The PDK used here is ASAP7 with modified .lib files: the timing, capacitance and power values were changed, while the .lef, .gds and wire RC files are unchanged. All results below are for the modified .lib, and differ from what the original PDK gives.

**src/rtl/ram_seq_if.sv**
```systemverilog
// Signal bundle between the GPU command decoder, the RAM sequencer and the frame/sprite RAM.
// The controller takes the slave view; the decoder/RAM side takes the master view.
interface ram_seq_if #(
    parameter int CMD_W  = 5,
    parameter int ADDR_W = 16,
    parameter int DATA_W = 16
);
    logic              cmd_valid;
    logic              cmd_ready;
    logic [CMD_W-1:0]  command;
    logic [ADDR_W-1:0] cmd_addr;
    logic [ADDR_W-1:0] cmd_len;
    logic              wr_valid;
    logic              wr_ready;
    logic [DATA_W-1:0] wr_data;
    logic [ADDR_W-1:0] ram_addr;
    logic [DATA_W-1:0] ram_wdata;
    logic              ram_we;
    logic              ram_re;
    logic [DATA_W-1:0] ram_rdata;
    logic              rd_valid;
    logic [DATA_W-1:0] rd_data;
    logic              busy;
    logic              done;
    logic              err;

    modport slave (
        input  cmd_valid, command, cmd_addr, cmd_len, wr_valid, wr_data, ram_rdata,
        output cmd_ready, wr_ready, ram_addr, ram_wdata, ram_we, ram_re,
               rd_valid, rd_data, busy, done, err
    );

    modport master (
        output cmd_valid, command, cmd_addr, cmd_len, wr_valid, wr_data, ram_rdata,
        input  cmd_ready, wr_ready, ram_addr, ram_wdata, ram_we, ram_re,
               rd_valid, rd_data, busy, done, err
    );
endinterface

```
**src/rtl/ram_seq_ctrl.sv**
```systemverilog
// Single-port RAM sequencer: one opcode per handshake, runs burst write, burst read
// with fixed-latency return, or a full clear, and owns every RAM address/enable/data pin.
module ram_seq_ctrl #(
    parameter int                 CMD_W     = 5,
    parameter int                 ADDR_W    = 16,
    parameter int                 DATA_W    = 16,
    parameter int unsigned        DEPTH     = 65536,
    parameter int                 RD_LAT    = 1,
    parameter logic [DATA_W-1:0]  CLR_VAL   = '0,
    parameter logic [CMD_W-1:0]   OPC_WRITE = 5'b10010,
    parameter logic [CMD_W-1:0]   OPC_READ  = 5'b01010,
    parameter logic [CMD_W-1:0]   OPC_CLR_A = 5'b11000,
    parameter logic [CMD_W-1:0]   OPC_CLR_B = 5'b11010
) (
    input  logic     clk,
    input  logic     rst,
    ram_seq_if.slave bus
);
    typedef enum logic [2:0] {IDLE, WRITE, READ, CLEAR, DRAIN} state_t;

    state_t            state_q, state_d;
    logic [ADDR_W-1:0] addr_q, addr_d;
    logic [ADDR_W-1:0] cnt_q, cnt_d;
    logic [ADDR_W-1:0] ram_addr_q, ram_addr_d;
    logic [DATA_W-1:0] ram_wdata_q, ram_wdata_d;
    logic              ram_we_q, ram_we_d;
    logic              ram_re_q, ram_re_d;
    logic              done_q, done_d;
    logic              err_q, err_d;
    logic              cmd_ready_q, busy_q;
    logic [RD_LAT-1:0] vld_q, vld_nxt;
    logic              accept;
    logic              rd_valid;

    assign accept   = bus.cmd_valid && cmd_ready_q;
    assign rd_valid = vld_q[RD_LAT-1];

    always_comb begin
        state_d     = state_q;
        addr_d      = addr_q;
        cnt_d       = cnt_q;
        ram_addr_d  = ram_addr_q;
        ram_wdata_d = ram_wdata_q;
        ram_we_d    = 1'b0;
        ram_re_d    = 1'b0;
        done_d      = 1'b0;
        err_d       = 1'b0;
        // Issued-read tracker: one bit per outstanding RAM read latency stage.
        vld_nxt     = '0;
        vld_nxt[0]  = ram_re_q;
        for (int i = 1; i < RD_LAT; i++) vld_nxt[i] = vld_q[i-1];

        unique case (state_q)
            IDLE: begin
                if (accept) begin
                    addr_d = bus.cmd_addr;
                    cnt_d  = bus.cmd_len;
                    if (bus.command == OPC_WRITE) begin
                        state_d = WRITE;
                    end else if (bus.command == OPC_READ) begin
                        state_d = READ;
                    end else if (bus.command == OPC_CLR_A || bus.command == OPC_CLR_B) begin
                        state_d = CLEAR;
                        addr_d  = '0;
                        cnt_d   = ADDR_W'(DEPTH - 1);
                    end else begin
                        err_d = 1'b1;
                    end
                end
            end
            WRITE: begin
                if (bus.wr_valid) begin
                    ram_we_d    = 1'b1;
                    ram_addr_d  = addr_q;
                    ram_wdata_d = bus.wr_data;
                    addr_d      = addr_q + ADDR_W'(1);
                    cnt_d       = cnt_q - ADDR_W'(1);
                    if (cnt_q == '0) begin
                        done_d  = 1'b1;
                        state_d = IDLE;
                    end
                end
            end
            READ: begin
                ram_re_d   = 1'b1;
                ram_addr_d = addr_q;
                addr_d     = addr_q + ADDR_W'(1);
                cnt_d      = cnt_q - ADDR_W'(1);
                if (cnt_q == '0) state_d = DRAIN;
            end
            CLEAR: begin
                ram_we_d    = 1'b1;
                ram_addr_d  = addr_q;
                ram_wdata_d = CLR_VAL;
                addr_d      = addr_q + ADDR_W'(1);
                cnt_d       = cnt_q - ADDR_W'(1);
                if (cnt_q == '0) begin
                    done_d  = 1'b1;
                    state_d = IDLE;
                end
            end
            DRAIN: begin
                // Finish once the final return word is leaving the pipe this cycle.
                if (vld_nxt == '0) begin
                    done_d  = 1'b1;
                    state_d = IDLE;
                end
            end
            default: state_d = IDLE;
        endcase
    end

    always_ff @(posedge clk or posedge rst) begin
        if (rst) begin
            state_q     <= IDLE;
            addr_q      <= '0;
            cnt_q       <= '0;
            ram_addr_q  <= '0;
            ram_wdata_q <= '0;
            ram_we_q    <= 1'b0;
            ram_re_q    <= 1'b0;
            done_q      <= 1'b0;
            err_q       <= 1'b0;
            cmd_ready_q <= 1'b0;
            busy_q      <= 1'b0;
            vld_q       <= '0;
        end else begin
            state_q     <= state_d;
            addr_q      <= addr_d;
            cnt_q       <= cnt_d;
            ram_addr_q  <= ram_addr_d;
            ram_wdata_q <= ram_wdata_d;
            ram_we_q    <= ram_we_d;
            ram_re_q    <= ram_re_d;
            done_q      <= done_d;
            err_q       <= err_d;
            cmd_ready_q <= (state_d == IDLE);
            busy_q      <= (state_d != IDLE);
            vld_q       <= vld_nxt;
        end
    end

    assign bus.cmd_ready = cmd_ready_q;
    assign bus.busy      = busy_q;
    assign bus.wr_ready  = (state_q == WRITE);
    assign bus.ram_addr  = ram_addr_q;
    assign bus.ram_wdata = ram_wdata_q;
    assign bus.ram_we    = ram_we_q;
    assign bus.ram_re    = ram_re_q;
    assign bus.rd_valid  = rd_valid;
    assign bus.rd_data   = rd_valid ? bus.ram_rdata : '0;
    assign bus.done      = done_q;
    assign bus.err       = err_q;
endmodule
```
**src/flat_wrapper.sv**
```systemverilog
// flat-port wrapper written by rule: the top's interface ports become plain ports
module ram_seq_ctrl_flat 
#(
    parameter int                 CMD_W     = 5,
    parameter int                 ADDR_W    = 16,
    parameter int                 DATA_W    = 16,
    parameter int unsigned        DEPTH     = 65536,
    parameter int                 RD_LAT    = 1,
    parameter logic [DATA_W-1:0]  CLR_VAL   = '0,
    parameter logic [CMD_W-1:0]   OPC_WRITE = 5'b10010,
    parameter logic [CMD_W-1:0]   OPC_READ  = 5'b01010,
    parameter logic [CMD_W-1:0]   OPC_CLR_A = 5'b11000,
    parameter logic [CMD_W-1:0]   OPC_CLR_B = 5'b11010
)
  (clk, rst, bus_cmd_valid, bus_command, bus_cmd_addr, bus_cmd_len, bus_wr_valid, bus_wr_data, bus_ram_rdata, bus_cmd_ready, bus_wr_ready, bus_ram_addr, bus_ram_wdata, bus_ram_we, bus_ram_re, bus_rd_valid, bus_rd_data, bus_busy, bus_done, bus_err);
  ram_seq_if #(.CMD_W(CMD_W), .ADDR_W(ADDR_W), .DATA_W(DATA_W)) bus_i ();
  input  logic clk;
  input  logic rst;
  input wire logic [$bits(bus_i.cmd_valid)-1:0] bus_cmd_valid;
  input wire logic [$bits(bus_i.command)-1:0] bus_command;
  input wire logic [$bits(bus_i.cmd_addr)-1:0] bus_cmd_addr;
  input wire logic [$bits(bus_i.cmd_len)-1:0] bus_cmd_len;
  input wire logic [$bits(bus_i.wr_valid)-1:0] bus_wr_valid;
  input wire logic [$bits(bus_i.wr_data)-1:0] bus_wr_data;
  input wire logic [$bits(bus_i.ram_rdata)-1:0] bus_ram_rdata;
  output wire logic [$bits(bus_i.cmd_ready)-1:0] bus_cmd_ready;
  output wire logic [$bits(bus_i.wr_ready)-1:0] bus_wr_ready;
  output wire logic [$bits(bus_i.ram_addr)-1:0] bus_ram_addr;
  output wire logic [$bits(bus_i.ram_wdata)-1:0] bus_ram_wdata;
  output wire logic [$bits(bus_i.ram_we)-1:0] bus_ram_we;
  output wire logic [$bits(bus_i.ram_re)-1:0] bus_ram_re;
  output wire logic [$bits(bus_i.rd_valid)-1:0] bus_rd_valid;
  output wire logic [$bits(bus_i.rd_data)-1:0] bus_rd_data;
  output wire logic [$bits(bus_i.busy)-1:0] bus_busy;
  output wire logic [$bits(bus_i.done)-1:0] bus_done;
  output wire logic [$bits(bus_i.err)-1:0] bus_err;
  assign bus_i.cmd_valid = bus_cmd_valid;
  assign bus_i.command = bus_command;
  assign bus_i.cmd_addr = bus_cmd_addr;
  assign bus_i.cmd_len = bus_cmd_len;
  assign bus_i.wr_valid = bus_wr_valid;
  assign bus_i.wr_data = bus_wr_data;
  assign bus_i.ram_rdata = bus_ram_rdata;
  assign bus_cmd_ready = bus_i.cmd_ready;
  assign bus_wr_ready = bus_i.wr_ready;
  assign bus_ram_addr = bus_i.ram_addr;
  assign bus_ram_wdata = bus_i.ram_wdata;
  assign bus_ram_we = bus_i.ram_we;
  assign bus_ram_re = bus_i.ram_re;
  assign bus_rd_valid = bus_i.rd_valid;
  assign bus_rd_data = bus_i.rd_data;
  assign bus_busy = bus_i.busy;
  assign bus_done = bus_i.done;
  assign bus_err = bus_i.err;
  ram_seq_ctrl #(.CMD_W(CMD_W), .ADDR_W(ADDR_W), .DATA_W(DATA_W), .DEPTH(DEPTH), .RD_LAT(RD_LAT), .CLR_VAL(CLR_VAL), .OPC_WRITE(OPC_WRITE), .OPC_READ(OPC_READ), .OPC_CLR_A(OPC_CLR_A), .OPC_CLR_B(OPC_CLR_B)) u_core (.clk(clk), .rst(rst), .bus(bus_i));
endmodule
```
**config.mk**
```make
export PLATFORM = asap7
export DESIGN_NAME = ram_seq_ctrl_flat
export DESIGN_NICKNAME = d
export VERILOG_FILES = /design/src/rtl/ram_seq_if.sv /design/src/rtl/ram_seq_ctrl.sv /design/src/flat_wrapper.sv
export SDC_FILE = /design/constraint.sdc
export NUM_CORES = 1
export LEC_CHECK = 0
export BUFFER_PORTS_ARGS = -buffer_cell BUFx3_ASAP7_75t_R
export CORE_MARGIN = 2
export CORE_UTILIZATION = 50
export CORNER = TC
export DETAILED_ROUTE_END_ITERATION = 10
export GPL_ROUTABILITY_DRIVEN = 0
export GPL_TIMING_DRIVEN = 0
export PLACE_DENSITY = 0.78
export SETUP_SLACK_MARGIN = 50.0
export SLEW_MARGIN = 20
export SYNTH_ARGS = -nofsm -noshare
export SYNTH_HDL_FRONTEND = slang
export SYNTH_SLANG_ARGS = --single-unit
export TC_NLDM_LIB_FILES = /design/modified/asap7sc7p5t_AO_RVT_TT_nldm_211120.lib /design/modified/asap7sc7p5t_INVBUF_RVT_TT_nldm_220122.lib /design/modified/asap7sc7p5t_OA_RVT_TT_nldm_211120.lib /design/modified/asap7sc7p5t_SIMPLE_RVT_TT_nldm_211120.lib /design/modified/asap7sc7p5t_SEQ_RVT_TT_nldm_220123.lib
```
**constraint.sdc**
```tcl
# times in ps, capacitances in fF
create_clock -name clk -period 550 [get_ports clk]
set_clock_uncertainty 20 [all_clocks]
set_input_delay 110 -clock clk [delete_from_list [all_inputs] [get_ports clk]]
set_output_delay 110 -clock clk [all_outputs]
set_load 1 [all_outputs]
```
**asap7_excerpts/config.mk**
```make
# From asap7/config.mk (excerpt)
# The design's config.mk overrides what is set with ?=.
export DONT_USE_CELLS          = *x1p*_ASAP7* *xp*_ASAP7*
export DONT_USE_CELLS          += SDF* ICG*
export PLACE_DENSITY ?= 0.60
export MIN_ROUTING_LAYER       ?= M2
export MIN_CLK_ROUTING_LAYER   ?= M4
export MAX_ROUTING_LAYER       ?= M7
```
**asap7_excerpts/tech.lef**
```lef
# From asap7/lef/asap7_tech_1x_201209.lef (excerpt)
LAYER M1
  TYPE ROUTING ;
  DIRECTION VERTICAL ;
  PITCH 0.036 ;
  WIDTH 0.018 ;
END M1
LAYER M2
  TYPE ROUTING ;
  DIRECTION HORIZONTAL ;
  WIDTH 0.018 ;
  PITCH 0.045 0.036 ;
END M2
LAYER M3
  TYPE ROUTING ;
  DIRECTION VERTICAL ;
  PITCH 0.036 ;
  WIDTH 0.018 ;
END M3
LAYER M4
  TYPE ROUTING ;
  DIRECTION HORIZONTAL ;
  PITCH 0.048 ;
  WIDTH 0.024 ;
END M4
LAYER M5
  TYPE ROUTING ;
  DIRECTION VERTICAL ;
  PITCH 0.048 ;
  WIDTH 0.024 ;
END M5
LAYER M6
  TYPE ROUTING ;
  DIRECTION HORIZONTAL ;
  PITCH 0.064 ;
  WIDTH 0.032 ;
END M6
LAYER M7
  TYPE ROUTING ;
  DIRECTION VERTICAL ;
  PITCH 0.064 ;
  WIDTH 0.032 ;
  TYPE ROUTING ;
  DIRECTION VERTICAL ;
END M7
# From asap7/lef/asap7sc7p5t_28_R_1x_220121a.lef (excerpt)
SITE asap7sc7p5t
  CLASS CORE ;
  SIZE 0.054 BY 0.270 ;
END asap7sc7p5t
```
**asap7_excerpts/setRC.tcl**
```tcl
# From asap7/setRC.tcl (excerpt)
# kohm/um and fF/um, for estimates until the routed wires are extracted.
set_layer_rc -layer M2 -resistance 4.62311E-02 -capacitance 1.84542E-01
set_layer_rc -layer M3 -resistance 3.63251E-02 -capacitance 1.53955E-01
set_layer_rc -layer M4 -resistance 2.03083E-02 -capacitance 1.89434E-01
set_layer_rc -layer M5 -resistance 1.93005E-02 -capacitance 1.71593E-01
set_layer_rc -layer M6 -resistance 1.18619E-02 -capacitance 1.76146E-01
set_layer_rc -layer M7 -resistance 1.25311E-02 -capacitance 1.47030E-01
set_wire_rc -signal -resistance 3.23151E-02 -capacitance 1.73323E-01
set_wire_rc -clock -resistance 5.13971E-02 -capacitance 1.44549E-01
```
**asap7_excerpts/modified/cells.lib**
```liberty
/* modified .lib (not the original values) */
/* An excerpt, not the whole library; the values are the modified ones that the flow read. Cells:
   for some kinds of gate, the type with the most instances after synthesis of the first run. Some
   cells of the worst setup path after synthesis of the first run are included. Delay tables are
   given for some arcs of that path, cut to the rows and columns near its slews and loads. Where
   several tables fit an arc's edges, the slowest sets its delay; tables that set no delay on this
   path are left out. The other tables are samples, cut to their first index points. All files have
   the units and conditions of the first. Other cells, attributes and tables are omitted. */
/* /design/modified/asap7sc7p5t_AO_RVT_TT_nldm_211120.lib (modified) */
library (asap7sc7p5t_AO_RVT_TT_nldm_211120) {
  delay_model : table_lookup;
  capacitive_load_unit (1,ff);
  leakage_power_unit : "1pW";
  time_unit : "1ps";
  voltage_unit : "1V";
  nom_voltage : 0.7;
  lu_table_template (delay_template_7x7_x1) {
    variable_1 : input_net_transition;
    variable_2 : total_output_net_capacitance;
  }
  power_lut_template (power_template_7x7_x1) {
    variable_1 : input_transition_time;
    variable_2 : total_output_net_capacitance;
  }
  cell (AO21x1_ASAP7_75t_R) {
    area : 0.08748;
    leakage_power () {
      value : 143.173;
    }
    pin (Y) {
      direction : output;
      function : "(A1 * A2) + (B)";
      max_capacitance : 46.08;
      timing () {
        related_pin : "A2";
        timing_sense : positive_unate;
        timing_type : combinational;
        cell_rise (delay_template_7x7_x1) {
          index_1 ("10, 20, 40, 80");
          index_2 ("0.72, 1.44, 2.88");
          values ( \
            "14.1135, 16.6503, 21.2754", \
            "16.3418, 18.8694, 23.5144", \
            "19.4303, 22.0245, 26.7885", \
            "23.7065, 26.3384, 31.061" \
          );
        }
      }
      internal_power () {
        related_pin : "B";
        when : "(!A1 * !A2)";
        rise_power (power_template_7x7_x1) {
          index_1 ("5, 10");
          index_2 ("0.72, 1.44, 2.88");
          values ( \
            "0.109158, 0.113536, 0.117121", \
            "0.104665, 0.108796, 0.112512" \
          );
        }
      }
    }
    pin (A1) {
      direction : input;
      capacitance : 0.66723;
    }
    pin (A2) {
      direction : input;
      capacitance : 0.684024;
    }
    pin (B) {
      direction : input;
      capacitance : 0.684884;
    }
  }
}
/* /design/modified/asap7sc7p5t_INVBUF_RVT_TT_nldm_220122.lib (modified) */
library (asap7sc7p5t_INVBUF_RVT_TT_nldm_211120) {
  lu_table_template (delay_template_7x7_x1) {
    variable_1 : input_net_transition;
    variable_2 : total_output_net_capacitance;
  }
  power_lut_template (power_template_7x7_x1) {
    variable_1 : input_transition_time;
    variable_2 : total_output_net_capacitance;
  }
  cell (BUFx2_ASAP7_75t_R) {
    area : 0.0729;
    leakage_power () {
      value : 253.752;
    }
    pin (Y) {
      direction : output;
      function : "A";
      max_capacitance : 92.16;
      timing () {
        related_pin : "A";
        timing_sense : positive_unate;
        timing_type : combinational;
        cell_rise (delay_template_7x7_x1) {
          index_1 ("5, 10, 20, 40");
          index_2 ("2.88, 5.76, 11.52, 23.04");
          values ( \
            "14.9611, 19.3753, 27.8261, 44.5102", \
            "16.223, 20.7181, 29.1185, 45.7843", \
            "18.6259, 23.0206, 31.4191, 48.1193", \
            "22.6592, 27.0997, 35.5341, 52.1915" \
          );
        }
      }
    }
    pin (A) {
      direction : input;
      capacitance : 0.59305;
    }
  }
  cell (INVx1_ASAP7_75t_R) {
    area : 0.04374;
    leakage_power () {
      value : 79.8077;
    }
    pin (Y) {
      direction : output;
      function : "!A";
      max_capacitance : 46.08;
      timing () {
        related_pin : "A";
        timing_sense : negative_unate;
        timing_type : combinational;
        cell_rise (delay_template_7x7_x1) {
          index_1 ("5, 10, 20");
          index_2 ("0.72, 1.44");
          values ( \
            "4.90408, 6.98729", \
            "6.17655, 8.24729", \
            "8.23117, 10.8407" \
          );
        }
      }
      internal_power () {
        related_pin : "A";
        rise_power (power_template_7x7_x1) {
          index_1 ("5, 10");
          index_2 ("0.72, 1.44");
          values ( \
            "0.12036, 0.123509", \
            "0.115075, 0.118046" \
          );
        }
      }
    }
    pin (A) {
      direction : input;
      capacitance : 0.650924;
    }
  }
}
/* /design/modified/asap7sc7p5t_OA_RVT_TT_nldm_211120.lib (modified) */
library (asap7sc7p5t_OA_RVT_TT_nldm_211120) {
  lu_table_template (delay_template_7x7_x1) {
    variable_1 : input_net_transition;
    variable_2 : total_output_net_capacitance;
  }
  cell (OA21x2_ASAP7_75t_R) {
    area : 0.10206;
    leakage_power () {
      value : 282.737;
    }
    pin (Y) {
      direction : output;
      function : "(A1 * B) + (A2 * B)";
      max_capacitance : 92.16;
      timing () {
        related_pin : "A1";
        timing_sense : positive_unate;
        timing_type : combinational;
        cell_rise (delay_template_7x7_x1) {
          index_1 ("10, 20, 40");
          index_2 ("1.44, 2.88, 5.76");
          values ( \
            "23.4537, 27.276, 33.9065", \
            "26.8869, 30.6512, 37.2934", \
            "32.6775, 36.5232, 43.1475" \
          );
        }
      }
    }
    pin (A1) {
      direction : input;
      capacitance : 0.743277;
    }
    pin (A2) {
      direction : input;
      capacitance : 0.783754;
    }
    pin (B) {
      direction : input;
      capacitance : 0.767356;
    }
  }
  cell (OAI21x1_ASAP7_75t_R) {
    area : 0.11664;
    pin (Y) {
      direction : output;
      function : "(!A1 * !A2) + (!B)";
      max_capacitance : 46.08;
      timing () {
        related_pin : "A1";
        timing_sense : negative_unate;
        timing_type : combinational;
        cell_rise (delay_template_7x7_x1) {
          index_1 ("20, 40, 80");
          index_2 ("0.72, 1.44, 2.88");
          values ( \
            "15.595, 18.7439, 24.6837", \
            "20.2728, 24.4291, 31.5037", \
            "26.6671, 32.1315, 41.5536" \
          );
        }
      }
      timing () {
        related_pin : "B";
        timing_sense : negative_unate;
        timing_type : combinational;
        when : "(!A1 * A2)";
        cell_fall (delay_template_7x7_x1) {
          index_1 ("20, 40");
          index_2 ("2.88, 5.76");
          values ( \
            "20.1479, 28.6682", \
            "26.065, 35.7599" \
          );
        }
      }
    }
    pin (A1) {
      direction : input;
      capacitance : 1.49062;
    }
    pin (A2) {
      direction : input;
      capacitance : 1.27635;
    }
    pin (B) {
      direction : input;
      capacitance : 1.67592;
    }
  }
}
/* /design/modified/asap7sc7p5t_SIMPLE_RVT_TT_nldm_211120.lib (modified) */
library (asap7sc7p5t_SIMPLE_RVT_TT_nldm_211120) {
  lu_table_template (delay_template_7x7_x1) {
    variable_1 : input_net_transition;
    variable_2 : total_output_net_capacitance;
  }
  cell (AND2x2_ASAP7_75t_R) {
    area : 0.08748;
    leakage_power () {
      value : 197.718;
    }
    pin (Y) {
      direction : output;
      function : "(A * B)";
      max_capacitance : 92.16;
      timing () {
        related_pin : "A";
        timing_sense : positive_unate;
        timing_type : combinational;
        cell_rise (delay_template_7x7_x1) {
          index_1 ("5, 10");
          index_2 ("1.44, 2.88, 5.76");
          values ( \
            "21.3875, 25.3314, 32.1834", \
            "22.7207, 26.6527, 33.5311" \
          );
        }
      }
    }
    pin (A) {
      direction : input;
      capacitance : 0.584824;
    }
    pin (B) {
      direction : input;
      capacitance : 0.63685;
    }
  }
  cell (MAJx2_ASAP7_75t_R) {
    area : 0.13122;
    leakage_power () {
      value : 230.07;
    }
    pin (Y) {
      direction : output;
      function : "(A * B) + (A * C) + (B * C)";
      max_capacitance : 92.16;
      timing () {
        related_pin : "A";
        timing_sense : positive_unate;
        timing_type : combinational;
        cell_rise (delay_template_7x7_x1) {
          index_1 ("5, 10, 20");
          index_2 ("1.44, 2.88");
          values ( \
            "23.7691, 27.9868", \
            "25.3871, 29.5964", \
            "28.935, 33.1279" \
          );
        }
      }
    }
    pin (A) {
      direction : input;
      capacitance : 0.741046;
    }
    pin (B) {
      direction : input;
      capacitance : 1.39836;
    }
    pin (C) {
      direction : input;
      capacitance : 1.18917;
    }
  }
  cell (NAND2x1_ASAP7_75t_R) {
    area : 0.08748;
    leakage_power () {
      value : 167.873;
    }
    pin (Y) {
      direction : output;
      function : "(!A) + (!B)";
      max_capacitance : 46.08;
      timing () {
        related_pin : "A";
        timing_sense : negative_unate;
        timing_type : combinational;
        cell_rise (delay_template_7x7_x1) {
          index_1 ("5, 10");
          index_2 ("0.72, 1.44, 2.88");
          values ( \
            "10.0658, 12.9411, 18.5491", \
            "11.7297, 14.6994, 20.2887" \
          );
        }
      }
    }
    pin (A) {
      direction : input;
      capacitance : 0.910968;
    }
    pin (B) {
      direction : input;
      capacitance : 0.911105;
    }
  }
  cell (NOR2x1_ASAP7_75t_R) {
    area : 0.08748;
    leakage_power () {
      value : 120.632;
    }
    pin (Y) {
      direction : output;
      function : "(!A * !B)";
      max_capacitance : 46.08;
      timing () {
        related_pin : "A";
        timing_sense : negative_unate;
        timing_type : combinational;
        cell_rise (delay_template_7x7_x1) {
          index_1 ("5, 10, 20");
          index_2 ("0.72, 1.44");
          values ( \
            "7.69181, 10.017", \
            "8.93795, 11.2815", \
            "10.9165, 13.5242" \
          );
        }
      }
    }
    pin (A) {
      direction : input;
      capacitance : 1.3218;
    }
    pin (B) {
      direction : input;
      capacitance : 1.34268;
    }
  }
  cell (OR3x1_ASAP7_75t_R) {
    area : 0.08748;
    leakage_power () {
      value : 216.342;
    }
    pin (Y) {
      direction : output;
      function : "(A) + (B) + (C)";
      max_capacitance : 46.08;
      timing () {
        related_pin : "A";
        timing_sense : positive_unate;
        timing_type : combinational;
        cell_rise (delay_template_7x7_x1) {
          index_1 ("5, 10");
          index_2 ("0.72, 1.44, 2.88");
          values ( \
            "14.5021, 17.8378, 24.177", \
            "16.3286, 19.658, 26.0072" \
          );
        }
      }
    }
    pin (A) {
      direction : input;
      capacitance : 0.573764;
    }
    pin (B) {
      direction : input;
      capacitance : 0.53647;
    }
    pin (C) {
      direction : input;
      capacitance : 0.536748;
    }
  }
  cell (TIEHIx1_ASAP7_75t_R) {
    area : 0.04374;
    leakage_power () {
      value : 1.01713;
    }
    pin (H) {
      direction : output;
      function : "1";
    }
  }
}
/* /design/modified/asap7sc7p5t_SEQ_RVT_TT_nldm_220123.lib (modified) */
library (asap7sc7p5t_SEQ_RVT_TT_nldm_220123) {
  lu_table_template (delay_template_7x7) {
    variable_1 : input_net_transition;
    variable_2 : total_output_net_capacitance;
  }
  power_lut_template (passive_power_template_7x1) {
    variable_1 : input_transition_time;
  }
  cell (DFFASRHQNx1_ASAP7_75t_R) {
    area : 0.37908;
    leakage_power () {
      value : 637.707;
    }
    pin (QN) {
      direction : output;
      function : "IQN";
      max_capacitance : 46.08;
      timing () {
        related_pin : "CLK";
        timing_sense : non_unate;
        timing_type : rising_edge;
        cell_rise (delay_template_7x7) {
          index_1 ("5, 10, 20");
          index_2 ("0.72, 1.44, 2.88");
          values ( \
            "44.6188, 49.1312, 56.5514", \
            "46.1193, 50.6302, 58.0554", \
            "49.0385, 53.5644, 60.9817" \
          );
        }
      }
    }
    pin (CLK) {
      direction : input;
      capacitance : 0.583253;
      internal_power () {
        when : "(!D * !RESETN * !SETN * !QN)";
        rise_power (passive_power_template_7x1) {
          index_1 ("5, 10, 20");
          values ( \
            "0.371149, 0.36711, 0.360327" \
          );
        }
      }
    }
    pin (D) {
      direction : input;
      capacitance : 0.707716;
    }
    pin (RESETN) {
      direction : input;
      capacitance : 0.932135;
    }
    pin (SETN) {
      direction : input;
      capacitance : 1.36011;
    }
    ff (IQN,IQNN) {
      clear : "!SETN";
      clocked_on : "CLK";
      next_state : "!D";
      preset : "!RESETN";
    }
  }
}
```
# results with the modified .lib
Word level (Yosys, flattened, before mapping) --
Index checks and enable logic that the tools add are counted.
Word-level totals: memory bits (writable) 0, bits in latches 0, ROM bits 0, register bits 74, word-level logic and storage cells 75, memories kept 0
Operators by class: order comparisons 0, multiply operators 0, muxes and demuxes 38, reduce and logical (&&, ||, !) cells 13, div/mod/pow operators 0, shift-type cells 0, add/subtract/negate cells 2, bitwise operators 0, equality and inequality tests 10
Operators with widths (number):
- $mux 16 | 13
- $pmux 16 s3 | 2
- $pmux 16 s2 | 2
- $mux 3 | 8
- $add 16x1->16 const B | 1
- $logic_not 16->1 | 1
- $sub 16x1->16 const B | 1
- $eq 5x5->1 const B | 3
- $pmux 3 s5 | 1
- $mux 1 | 10
- $eq 3x2->1 const B | 2
- $logic_not 3->1 | 2
- $reduce_bool 3->1 | 2
- $eq 5x4->1 const B | 1
- $reduce_and 2->1 | 2
- $reduce_bool 2->1 | 2
- $eq 3x1->1 const B | 1
- $eq 3x3->1 const B | 1
- $pmux 1 s3 | 1
- $reduce_and 3->1 | 1
- $ne 2x1->1 const B | 1
- $ne 2x2->1 const B | 1
- $pmux 1 s2 | 1
- $reduce_or 2->1 | 1
- 2 further kinds | 2

Longest topological paths before layout --
Gate-level depths: netlist of the first run.
depth in word-level cells 8, depth in mapped cells 8, gate-level depth less buffers 5

Worst setup path after synthesis of the first run --
No wires, ideal clock.
path kind input to register, from in bus_wr_valid, to reg u_core.cnt_q[10], cell stages on the path 8, slack 213.6 ps, required time 505.1 ps, library setup time 24.9 ps, arrival time 291.6 ps, cells stage by stage BUFx2 -> AO21x1 -> BUFx2 -> OA21x2 -> BUFx2 -> BUFx2 -> OAI21x1 -> OAI21x1
On the way: cells in the longest elaborated chain, start to end 2
RTL lines:
- from (decl) | line flat_wrapper.sv:23 | input wire logic [$bits(bus_i.wr_valid)-1:0] bus_wr_valid;
- $ne 2x2->1 (no line)
- $reduce_and 3->1 (no line)
- to (signal assigned) | line ram_seq_ctrl.sv:130 | cnt_q <= cnt_d;
- to (decl) | line ram_seq_ctrl.sv:23 | logic [ADDR_W-1:0] cnt_q, cnt_d;
No other way between the ends. A chain may end at the register's enable or synchronous reset.

Worst setup path in the final report of the first run --
from reg u_core.state_q[0], to out bus_wr_ready
On the way: cells in the longest elaborated chain, start to end 1
RTL lines:
- from (decl) | line ram_seq_ctrl.sv:21 | state_t state_q, state_d;
- from (signal assigned) | line ram_seq_ctrl.sv:128 | state_q <= state_d;
- $eq 3x1->1 | line ram_seq_ctrl.sv:145 | assign bus.wr_ready = (state_q == WRITE);
- to (decl) | line flat_wrapper.sv:27 | output wire logic [$bits(bus_i.wr_ready)-1:0] bus_wr_ready;
No other way between the ends.

Use of the excerpt's cells after synthesis of the first run --
Instances and area:
- DFFASRHQNx1 | number 74, area of all instances 28.052 um^2
- INVx1 | number 74, area of all instances 3.237 um^2
- AO21x1 | number 46, area of all instances 4.024 um^2
- BUFx2 | number 26, area of all instances 1.895 um^2
- OA21x2 | number 25, area of all instances 2.552 um^2
- AND2x2 | number 21, area of all instances 1.837 um^2
- OAI21x1 | number 13, area of all instances 1.516 um^2
- NAND2x1 | number 10, area of all instances 0.875 um^2
- OR3x1 | number 8, area of all instances 0.700 um^2
- NOR2x1 | number 6, area of all instances 0.525 um^2
- MAJx2 | number 1, area of all instances 0.131 um^2
- TIEHIx1 | number 1, area of all instances 0.044 um^2
- types not in the excerpt (19) | number 107, area of all instances 12.568 um^2
- total | number 412, area of all instances 57.956 um^2

Worst setup path after synthesis of the first run, arc by arc --
No wires, ideal clock.
Launch: path kind input to register, input arrival 110.0 ps
Arcs:
- BUFx2 | pins A to Y, transitions rise to rise, input transition 0.0 ps, load capacitance 6.32 fF, cell delay 18.9 ps, arrival at the output 128.9 ps
- AO21x1 | pins A2 to Y, transitions rise to rise, input transition 22.8 ps, load capacitance 0.59 fF, cell delay 16.3 ps, arrival at the output 145.2 ps
- BUFx2 | pins A to Y, transitions rise to rise, input transition 7.9 ps, load capacitance 7.83 fF, cell delay 23.2 ps, arrival at the output 168.4 ps
- OA21x2 | pins A1 to Y, transitions rise to rise, input transition 27.6 ps, load capacitance 1.12 fF, cell delay 28.2 ps, arrival at the output 196.6 ps
- BUFx2 | pins A to Y, transitions rise to rise, input transition 11.6 ps, load capacitance 7.96 fF, cell delay 24.3 ps, arrival at the output 220.9 ps
- BUFx2 | pins A to Y, transitions rise to rise, input transition 28.0 ps, load capacitance 8.95 fF, cell delay 29.3 ps, arrival at the output 250.2 ps
- OAI21x1 | pins B to Y, transitions rise to fall, input transition 31.3 ps, load capacitance 2.92 fF, cell delay 23.6 ps, arrival at the output 273.8 ps
- OAI21x1 | pins A1 to Y, transitions fall to rise, input transition 29.3 ps, load capacitance 0.71 fF, cell delay 17.7 ps, arrival at the output 291.6 ps
At the end point: arrival time 291.6 ps, required time 505.1 ps, slack 213.6 ps

# results with the modified .lib
==> metrics.txt, run 1 <==
TritonCTS Buffers=9; slowest stage delay, CP=74 ps; global-route wire length before repair=2280 um; antenna viol nets, final=0; average via count per standard cell=6.75; effective utilization at floorplan=0.515; total I/O pin count=129; CP startpoint kind=flip-flop; switching power=0.000227 W; min Tclk post-route=380 ps; cell-internal power=0.000482 W; path category of the worst min-delay check=reg -> reg; worst slack at placement=193 ps; setup TNS=0 ps; post-synthesis instance area=58.0 sq um; CTS resizes=0; Netlist cell types=31; Worst Hold Path Cells=1; FF-to-FF path depth=6; Sequential Power Share=0.518; number of DRC markers after the initial detailed-route iteration=195; critical setup path kind=reg -> out; maximum fanout along the worst path=10; Finished Core Util=0.681; horizontal extent of the die=14.8 um; cell at the root of the clock tree=BUFx4_ASAP7_75t_R; worst IR drop on VDD=4270 uV; combinational group share of total power=0.336; post-route worst setup slack=170 ps; number of maximum-capacitance constraint violations=0; number of buffers added to fix hold violations after cts=0; drt first pass iters=3; wire length after detailed routing=1460 um; CTS tree=built; setup violation total in the final timing report=0; global route overflow=0; overall via count from detail_route=4779; relative max-transition margin=0.720; die height=14.8 um; clock-pin slew of the registers on the worst-case setup and hold paths=18 ps; flop2flop setup slack=206 ps; dpl cells=692; run status=finished, final reports clean; vias in the first global route=4382; number of clock sinks=74; Synth Area per Inst=0.141 sq um; count of filler cells inserted in the layout=654; critical path required time=420 ps; Reg2Reg Launch Point=u_core.addr_q[4]; Hold Worst Slack=28.7 ps; share of flip-flops with an asynchronous set or reset=1.00; number of setup buffers added after CTS=0; Non-Filler Instances=708; All-Layer GR Usage=0.0812; CP Data Arrival Time=250 ps; HP Start=u_core.bus.ram_re; clock share of power=0.146; fraction of the cycle the final worst path needs=0.690; mean routed wirelength per cell=2.07 um; ant diodes=0; Critical Path, Cell by Cell=INVx1, AND3x1, BUFx2, BUFx3; HPWL after detailed placement=1170 um; residual DRC count=0; maximum number of pins on one net before global-route repair=29; number of flip-flops and latches in the synthesized netlist=74; die outline area=218 sq um; WHS Endpoint=u_core.bus.rd_valid; yosys synthesis warning count=1; RSZ-0062 raised after global routing=false; Switching Share=0.320; portion of the post-synthesis area used by sequential elements=0.484; Buffers on Ports=127; Layout Area Growth over Synthesis=32.3%; fraction of final layout cells sized beyond drive strength 1=0.373; cell count after synthesis=412; leak pwr=103 nW; row cnt=39; Worst-Margin Slew=89.6 ps; floorplan core area=113 sq um; number of pins exceeding their max-slew limit in the final report=0; achievable clock frequency=2.63 GHz; Reg2Reg Capture Point=u_core.addr_q[14]; crit end category=primary output; count of endpoints failing hold in the final timing report=0; standard cell with the maximum stage delay on the critical path=DFFASRHQNx1_ASAP7_75t_R; primary flip-flop cell chosen by synthesis mapping=DFFASRHQNx1_ASAP7_75t_R; Max Buffers Root-to-Sink=2; clock insertion delay at the later pin of the skew report=47 ps; total number of H-tree levels=3; net total in the final layout=698; total power density per cell area=9250 mW/mm^2
synth_stat cells, drive strengths merged (6+ instances only):
cell type	instances	share of area
INV	74	0.056
OR3	8	0.012
AND4	7	0.012
OAI21	13	0.026
DFFASRHQN	74	0.48
NOR2	6	0.0091
OA211	6	0.012
BUF	27	0.034
AO22	6	0.014
AO32	24	0.048
AOI21	14	0.028
AOI22	7	0.018
NAND2	10	0.015
AND2	21	0.032
OA21	25	0.044
AO21	46	0.069
AND3	18	0.027
worst max-delay path by stage:
stage	start	endpoint
2_1_floorplan	bus_wr_valid	u_core.cnt_q[10]
3_3_place_gp	rst	u_core.cnt_q[5]
3_5_place_dp	bus_wr_valid	u_core.cnt_q[10]
4_1_cts	u_core.state_q[0]	bus_wr_ready
5_1_grt	u_core.state_q[0]	bus_wr_ready
6_report	u_core.state_q[0]	bus_wr_ready
sequential cells by signal (all words and copies together), names as in the netlist:
signal / flops
u_core.state_q: 3
u_core.bus.ram_re: 1
u_core.bus.err: 1
u_core.bus.done: 1
u_core.bus.busy: 1
u_core.cnt_q: 16
u_core.bus.ram_we: 1
u_core.bus.cmd_ready: 1
u_core.bus.ram_wdata: 16
u_core.bus.rd_valid: 1
u_core.addr_q: 16
u_core.bus.ram_addr: 16
power by group through the flow:
| stage | combinational [W] | sequential (W) | clock [W] |
|---|---|---|---|
| after floorplan | 0.000173 | 0.000368 | 0 |
| after global placement | 0.000234 | 0.000373 | 0 |
| after detailed placement | 0.000238 | 0.000374 | 0 |
| after CTS | 0.000239 | 0.000368 | 0.000105 |
| after global routing | 0.000250 | 0.000372 | 0.000110 |
| final | 0.000238 | 0.000368 | 0.000104 |
stage by stage:
| step | area, sq um | total power, W |
|---|---|---|
| 2_1_floorplan | 61.1 | 0.000542 |
| 3_3_place_gp | 74.5 | 0.000607 |
| 3_5_place_dp | 75.2 | 0.000612 |
| 4_1_cts | 76.7 | 0.000712 |
| 5_1_grt | 76.7 | 0.000732 |
| 6_report | 76.7 | 0.000709 |
critical path: cells and delay by family (launching register included):
| family | cells | cell delay (ps) |
|---|---|---|
| buffers and inverters | 3 | 72 |
| DFF | 1 | 74 |
| and+or+nand+nor | 1 | 54 |
routing by layer:
layer,track usage,wire [um],up-vias
M7,0,0,-
M2,0.176,504,2531
M5,0.0346,104,0
M4,0.0258,161,103
M6,0,0,0
M1,-,-,1784
M3,0.162,692,361
logic make-up (layout without fill, tap and decap cells):
family	Yosys count	count (layout)	share of synthesized area
AO/OA/AOI/OAI	150	150	0.283
buffers and inverters	101	246	0.0901
AND/OR/NAND/NOR	85	85	0.140
flip-flops	74	74	0.484
adder cells (fa/ha/maj)	1	1	0.00226
other	1	74	0.000755
layout make-up:
cell class,count,area (sq um),share of cell area
plain buffers,27,1.98,0.0259
clock buffers,13,1.25,0.0164
clock inverters,3,0.219,0.00285
tie cells,74,3.24,0.0422
multi-input cells,236,24.6,0.321
well taps,78,2.27,0.0297
flip-flops and latches,74,28.1,0.366
inverters,74,3.25,0.0424
repair buffers,129,11.8,0.153
placed cells by master (no fill, tap or decap), types with 8 or more instances in the layout:
master	count
TIEHIx1_ASAP7_75t_R	74
BUFx2_ASAP7_75t_R	29
OA21x2_ASAP7_75t_R	25
DFFASRHQNx1_ASAP7_75t_R	74
NAND2x1_ASAP7_75t_R	10
AO32x1_ASAP7_75t_R	24
AND3x1_ASAP7_75t_R	18
AO21x1_ASAP7_75t_R	46
INVx1_ASAP7_75t_R	73
AND2x2_ASAP7_75t_R	21
AOI21x1_ASAP7_75t_R	14
OAI21x1_ASAP7_75t_R	13
BUFx3_ASAP7_75t_R	128
OR3x1_ASAP7_75t_R	8
BUFx4_ASAP7_75t_R	9
Note: power is estimated with default switching activity, not from simulation.
==> run 2, diff against run 1 <==
- CORE_UTILIZATION: 50 -> 48
- clock period: 550 -> 305 ps (I/O delays scaled with it)
# results with the modified .lib
==> run 2 against run 1 <==
Against the previous run:
- the run now ends with setup timing unresolved
- global-route usage is 0.10 points lower
- core utilization grew 3.1 points
- via count up 6.6%
- sequential power up 76%
- critical endpoint is now u_core.addr_q[14]
- register-to-register slack got worse by 220 ps
- combinational power up 120%
- die area increased by 3.0%
==> metrics.txt, run 2 (synthesized netlist as in run 1, its figures left out) <==
run status=complete, but fails checks (was finished, final reports clean); failing checks=setup timing; achievable clock frequency=3.19 GHz; fraction of final layout cells sized beyond drive strength 1=0.438 (was 0.373); global route overflow=0 (unchanged); Layout Area Growth over Synthesis=44.7% (was 32.3%); Placement Cell Area=75.9 sq um (was 75.2 sq um); Worst-Margin Slew=91.6 ps (was 89.6 ps); dpl cells=694 (was 692); average via count per standard cell=6.69 (was 6.75); post-route worst setup slack=-8.85 ps (was 170 ps); number of maximum-capacitance constraint violations=0 (unchanged); path category of the worst min-delay check=in -> async (was reg -> reg); All-Layer GR Usage=0.0802 (was 0.0812); die height=15.0 um (was 14.8 um); ant diodes=0 (unchanged); effective utilization at floorplan=0.492 (was 0.515); CP startpoint kind=flip-flop (unchanged); number of pins exceeding their max-slew limit in the final report=0 (unchanged); TritonCTS Buffers=9 (unchanged); count of filler cells inserted in the layout=615 (was 654); Buffers on Ports=127 (unchanged); drt first pass iters=4 (was 3); critical setup path kind=reg -> reg (was reg -> out); global-route wire length before repair=2360 um (was 2280 um); leak pwr=126 nW (was 103 nW); die outline area=225 sq um (was 218 sq um); worst IR drop on VDD=7400 uV (was 4270 uV); maximum number of pins on one net before global-route repair=29 (unchanged); total power density per cell area=16200 mW/mm^2 (was 9250 mW/mm^2); relative max-transition margin=0.714 (was 0.720); Finished Core Util=0.712 (was 0.681); fraction of the cycle the final worst path needs=1.03; mean routed wirelength per cell=2.08 um (was 2.07 um); Max Buffers Root-to-Sink=2 (unchanged); clock insertion delay at the later pin of the skew report=46 ps (was 47 ps); most used cells in the layout excluding fill and tap cells=175 x BUFx3_ASAP7_75t_R, 74 x DFFASRHQNx1_ASAP7_75t_R, 74 x TIEHIx1_ASAP7_75t_R, 70 x INVx1_ASAP7_75t_R, 45 x AO21x1_ASAP7_75t_R (was 128 x BUFx3_ASAP7_75t_R, 74 x DFFASRHQNx1_ASAP7_75t_R, 74 x TIEHIx1_ASAP7_75t_R, 73 x INVx1_ASAP7_75t_R, 46 x AO21x1_ASAP7_75t_R); vias in the first global route=4555 (was 4382); antenna viol nets, final=0 (unchanged); RSZ-0062 raised after global routing=true (was false); min Tclk post-route=314 ps; clock-pin slew of the registers on the worst-case setup and hold paths=19 ps (was 18 ps); Non-Filler Instances=762 (was 708); worst slack at placement=-30.6 ps (was 193 ps); total number of H-tree levels=3 (unchanged); number of DRC markers after the initial detailed-route iteration=139 (was 195); number of clock sinks=74 (unchanged); CP Data Arrival Time=335 ps (was 250 ps); floorplan core area=118 sq um (was 113 sq um); net total in the final layout=751 (was 698); most frequent standard cell in the layout excluding fill and tap cells=BUFx3_ASAP7_75t_R (unchanged); cell area after layout=83.8 sq um (was 76.7 sq um); setup violation total in the final timing report=3 (was 0); row cnt=40 (was 39); cell at the root of the clock tree=BUFx4_ASAP7_75t_R (unchanged); horizontal extent of the die=15.0 um (was 14.8 um); critical path required time=326 ps (was 420 ps); crit end category=flip-flop (was primary output); HPWL after detailed placement=1190 um (was 1170 um); total I/O pin count=129 (unchanged); count of endpoints failing hold in the final timing report=0 (unchanged); residual DRC count=0 (unchanged); CTS tree=built (unchanged); overall via count from detail_route=5096 (was 4779); maximum fanout along the worst path=3 (was 10); wire length after detailed routing=1590 um (was 1460 um)
[run 2: changes by cell type in the layout (fill, tap and decap cells not counted), sizes merged]
cell,change
BUF,+52
[run 2: worst paths after layout]
path                                   start                 endpoint  slack (ps)  cells after the start
setup / recovery            u_core.addr_q[3]        u_core.addr_q[14]          -9                      6
hold / removal                           rst  u_core.bus.ram_wdata[5]           5                      2
setup reg to reg            u_core.addr_q[3]        u_core.addr_q[14]          -9                      6
hold reg to reg            u_core.bus.ram_re      u_core.bus.rd_valid          28                      1
max in group asynchronous                rst          u_core.cnt_q[9]         176                      4
min in group clk              bus_wr_data[8]  u_core.bus.ram_wdata[8]           9                      2
[run 2: power by group]
group	switching, W	leakage, nW	total [W]	internal [W]
Combinational	0.000244	94.6	0.000524	0.000280
Clock	0.000113	2.99	0.000185	0.0000721
Sequential	0.0000760	28.8	0.000648	0.000572
[run 2: worst max-delay path, cell delays in order, from the launching register on]
cell and delay (ps):
DFFASRHQNx1_ASAP7_75t_R 60, OR5x1_ASAP7_75t_R 53, BUFx3_ASAP7_75t_R 16, OR5x1_ASAP7_75t_R 56, OR4x1_ASAP7_75t_R 53, AO21x1_ASAP7_75t_R 23, OA22x2_ASAP7_75t_R 27
[run 2: repair_timing]
item / in CTS / in global routing
endpoints found under the hold margin: 0 / 0
resized for setup: 26 / 24
endpoints found under the setup margin: 55 / 49
hold buffers: 0 / 0
gates cloned: 0 / 4
pin swaps: 13 / 21
setup buffers: 23 / 26
[run 2: cell type report]
| cell class | count | area [sq um] | area share |
|---|---|---|---|
| plain buffers | 27 | 2.86 | 0.0341 |
| clock buffers | 12 | 1.22 | 0.0146 |
| multi-input cells | 236 | 25.5 | 0.304 |
| tie cells | 74 | 3.24 | 0.0386 |
| clock inverters | 3 | 0.219 | 0.00261 |
| repair buffers | 182 | 17.1 | 0.204 |
| inverters | 74 | 3.31 | 0.0395 |
| flip-flops and latches | 74 | 28.1 | 0.335 |
| well taps | 80 | 2.33 | 0.0278 |
[run 2: per-layer routing]
metal	share of wire	global-route usage	routed length, um	up-vias
M1	-	-	-	1889
M2	0.33	0.170	528	2676
M3	0.49	0.161	773	434
M4	0.11	0.0256	181	97
M5	0.064	0.0358	101	0
M6	0	0	0	0
M7	0	0	0	-
[run 2: through the flow]
step | power [W] | hold WS [ps] | TNS, ps
after floorplan | 0.000983 | 28.1 | -34.1
after global placement | 0.00110 | 30.2 | -105
after detailed placement | 0.00111 | 30.4 | -76.5
after CTS | 0.00133 | 6.96 | -25.4
after global routing | 0.00139 | 5.45 | -28.7
final | 0.00136 | 5.34 | -16.3
==> run 3, diff against run 2 <==
- GPL_ROUTABILITY_DRIVEN: 0 -> 1
- HOLD_SLACK_MARGIN: default -> 10.0
# results with the modified .lib
==> run 3 against run 2 <==
Against the previous run:
- the run still ends with setup timing unresolved
- via count is 2.4% higher
- power is 0.31% higher
- non-clock buffer count is 16 higher
- clock power hardly changed
- hold slack better by 4.8 ps
- routed wire length is 1.5% higher
- design area is 1.4% higher
==> metrics.txt, run 3 (synthesized netlist as in run 1, its figures left out) <==
effective utilization at floorplan=0.492 (unchanged); final weighted congestion in routability-driven placement=0.582; run status=complete, but fails checks (unchanged); Reg2Reg Capture Point=u_core.addr_q[14] (unchanged); die height=15.0 um (unchanged); cell at the root of the clock tree=BUFx4_ASAP7_75t_R (unchanged); row cnt=40 (unchanged); critical path required time=326 ps (about the same); CP startpoint kind=flip-flop (unchanged); setup violation total in the final timing report=2 (was 3); worst IR drop on VDD=7400 uV (about the same); total M3 wirelength after detailed routing=789 um (was 773 um); post-route worst setup slack=-8.44 ps (was -8.85 ps); residual DRC count=0 (unchanged); clock insertion delay at the later pin of the skew report=46 ps (about the same); most used cells in the layout excluding fill and tap cells=174 x BUFx3_ASAP7_75t_R, 74 x DFFASRHQNx1_ASAP7_75t_R, 74 x TIEHIx1_ASAP7_75t_R, 70 x INVx1_ASAP7_75t_R, 45 x AO21x1_ASAP7_75t_R (was 175 x BUFx3_ASAP7_75t_R, 74 x DFFASRHQNx1_ASAP7_75t_R, 74 x TIEHIx1_ASAP7_75t_R, 70 x INVx1_ASAP7_75t_R, 45 x AO21x1_ASAP7_75t_R); routed length on M4=197 um (was 181 um); relative max-transition margin=0.717 (was 0.714); count of endpoints failing hold in the final timing report=0 (unchanged); Buffers on Ports=127 (unchanged); count of filler cells inserted in the layout=599 (was 615); cell-internal power=0.000927 W (was 0.000924 W); crit end category=flip-flop (unchanged); RSZ-0062 raised after global routing=true (unchanged); HP Start=bus_cmd_addr[12]; Worst Hold Path Cells=3; failing checks=setup timing (unchanged); Layout Area Growth over Synthesis=46.7% (was 44.7%); CP Data Arrival Time=335 ps (about the same); Switching Share=0.319 (about the same); number of DRC markers after the initial detailed-route iteration=146 (was 139); Crit path max-delay family=simple AND/OR/NAND/NOR gates (unchanged); global-route wire length before repair=2400 um (was 2360 um); total number of H-tree levels=3 (unchanged); slowest stage delay, CP=62 ps (was 60 ps); clock-pin slew of the registers on the worst-case setup and hold paths=20 ps (was 19 ps); Max Buffers Root-to-Sink=2 (unchanged); flop2flop setup slack=-8 ps (was -9 ps); number of clock sinks=74 (unchanged); Hold Worst Slack=10.1 ps (was 5.34 ps); horizontal extent of the die=15.0 um (unchanged); ant diodes=0 (unchanged); path category of the worst min-delay check=in -> reg (was in -> async); WHS Endpoint=u_core.addr_q[12]; overall via count from detail_route=5219 (was 5096); switching power=0.000435 W (was 0.000433 W); min Tclk post-route=313 ps (was 314 ps); critical setup path kind=reg -> reg (unchanged); Sequential Power Share=0.476 (was 0.477); achievable clock frequency=3.19 GHz (about the same); clock share of power=0.136 (about the same); average via count per standard cell=6.71 (was 6.69); count of cell instances traversed by the critical path=6 (unchanged); mean routed wirelength per cell=2.07 um (was 2.08 um); number of maximum-capacitance constraint violations=0 (unchanged); Reg2Reg Launch Point=u_core.addr_q[1] (was u_core.addr_q[3]); global route overflow=0 (unchanged); Worst Path Buf+Inv=1 (unchanged); setup TNS=-15.2 ps (was -16.3 ps); standard cell with the maximum stage delay on the critical path=DFFASRHQNx1_ASAP7_75t_R (unchanged); HPWL after detailed placement=1190 um (unchanged); vias in the first global route=4683 (was 4555); CTS tree=built (unchanged); die outline area=225 sq um (unchanged); fraction of the cycle the final worst path needs=1.03 (about the same); total I/O pin count=129 (unchanged); net total in the final layout=767 (was 751); Worst-Margin Slew=90.6 ps (was 91.6 ps); TritonCTS Buffers=9 (unchanged); number of pins exceeding their max-slew limit in the final report=0 (unchanged); leak pwr=128 nW (was 126 nW); All-Layer GR Usage=0.0817 (was 0.0802); fraction of final layout cells sized beyond drive strength 1=0.451 (was 0.438); floorplan core area=118 sq um (unchanged); drt first pass iters=4 (unchanged); M2 Routed Length=518 um (was 528 um); FF-to-FF path depth=6 (unchanged); total power density per cell area=16000 mW/mm^2 (was 16200 mW/mm^2); library cell appearing most often on the critical path=OR5x1_ASAP7_75t_R (unchanged); maximum number of pins on one net before global-route repair=29 (unchanged); Critical Path, Cell by Cell=OR5x1, BUFx3, OR5x1, OR4x1, AO21x1, OA22x2 (unchanged); antenna viol nets, final=0 (unchanged); most frequent standard cell in the layout excluding fill and tap cells=BUFx3_ASAP7_75t_R (unchanged); wire length after detailed routing=1610 um (was 1590 um); combinational group share of total power=0.388 (was 0.386); maximum fanout along the worst path=4 (was 3)
[run 3: final cells by class]
type / count / area [sq um] / share of cell area
inverter: 74 / 3.31 / 0.0389
tie: 74 / 3.24 / 0.0381
timing repair buffer: 198 / 18.3 / 0.215
sequential: 74 / 28.1 / 0.330
tap: 80 / 2.33 / 0.0274
multi-input combinational: 236 / 25.5 / 0.300
buffer: 27 / 2.86 / 0.0336
clock inverter: 3 / 0.219 / 0.00257
clock buffer: 12 / 1.22 / 0.0144
[run 3: metrics by stage]
| stage | total power [W] | std cells | cell area [sq um] | worst slack, ps | util |
|---|---|---|---|---|---|
| 3_3_place_gp | 0.00110 | 692 | 75.2 | -29.4 | 0.639 |
| 4_1_cts | 0.00134 | 748 | 81.5 | -12.1 | 0.692 |
| 3_5_place_dp | 0.00111 | 694 | 75.9 | -30.6 | 0.644 |
| 2_1_floorplan | 0.000983 | 485 | 61.8 | -18.4 | - |
| 6_report | 0.00136 | 778 | 85.0 | -8.44 | 0.722 |
| 5_1_grt | 0.00140 | 778 | 85.0 | -12.3 | 0.722 |
[run 3: worst max-delay path by stage]
stage                     start           endpoint  slack, ps
2_1_floorplan  u_core.addr_q[4]  u_core.addr_q[14]        -18
3_3_place_gp   u_core.addr_q[4]  u_core.addr_q[14]        -29
3_5_place_dp   u_core.addr_q[4]  u_core.addr_q[14]        -31
4_1_cts        u_core.addr_q[3]  u_core.addr_q[14]        -12
5_1_grt        u_core.addr_q[3]  u_core.addr_q[15]        -12
6_report       u_core.addr_q[1]  u_core.addr_q[14]         -8
[run 3: worst register-to-register path, stage delays in order (launching register included)]
cell	delay [ps]
DFFASRHQNx1_ASAP7_75t_R	62
OR5x1_ASAP7_75t_R	51
BUFx3_ASAP7_75t_R	16
OR5x1_ASAP7_75t_R	56
OR4x1_ASAP7_75t_R	53
AO21x1_ASAP7_75t_R	23
OA22x2_ASAP7_75t_R	27
[run 3: routing by layer]
metal | track usage | up-vias | share of wire
M1 | - | 1921 | -
M2 | 0.170 | 2725 | 0.32
M3 | 0.166 | 474 | 0.49
M4 | 0.0254 | 99 | 0.12
M5 | 0.0384 | 0 | 0.065
M6 | 0 | 0 | 0
M7 | 0 | - | 0
[run 3: timing repair]
| action | 4_1_cts | 5_1_grt |
|---|---|---|
| gates cloned | 0 | 4 |
| resized for setup | 26 | 24 |
| hold buffers | 16 | 1 |
| setup endpoints to repair | 55 | 49 |
| pin swaps | 13 | 21 |
| hold endpoints to repair | 35 | 1 |
| setup buffers | 23 | 25 |
[run 3: power groups by stage]
stage	registers [W]	logic, W	clock network, W
4_1_cts	0.000649	0.000500	0.000187
3_5_place_dp	0.000678	0.000433	0
5_1_grt	0.000653	0.000551	0.000194
2_1_floorplan	0.000667	0.000316	0
6_report	0.000648	0.000529	0.000185
3_3_place_gp	0.000675	0.000425	0
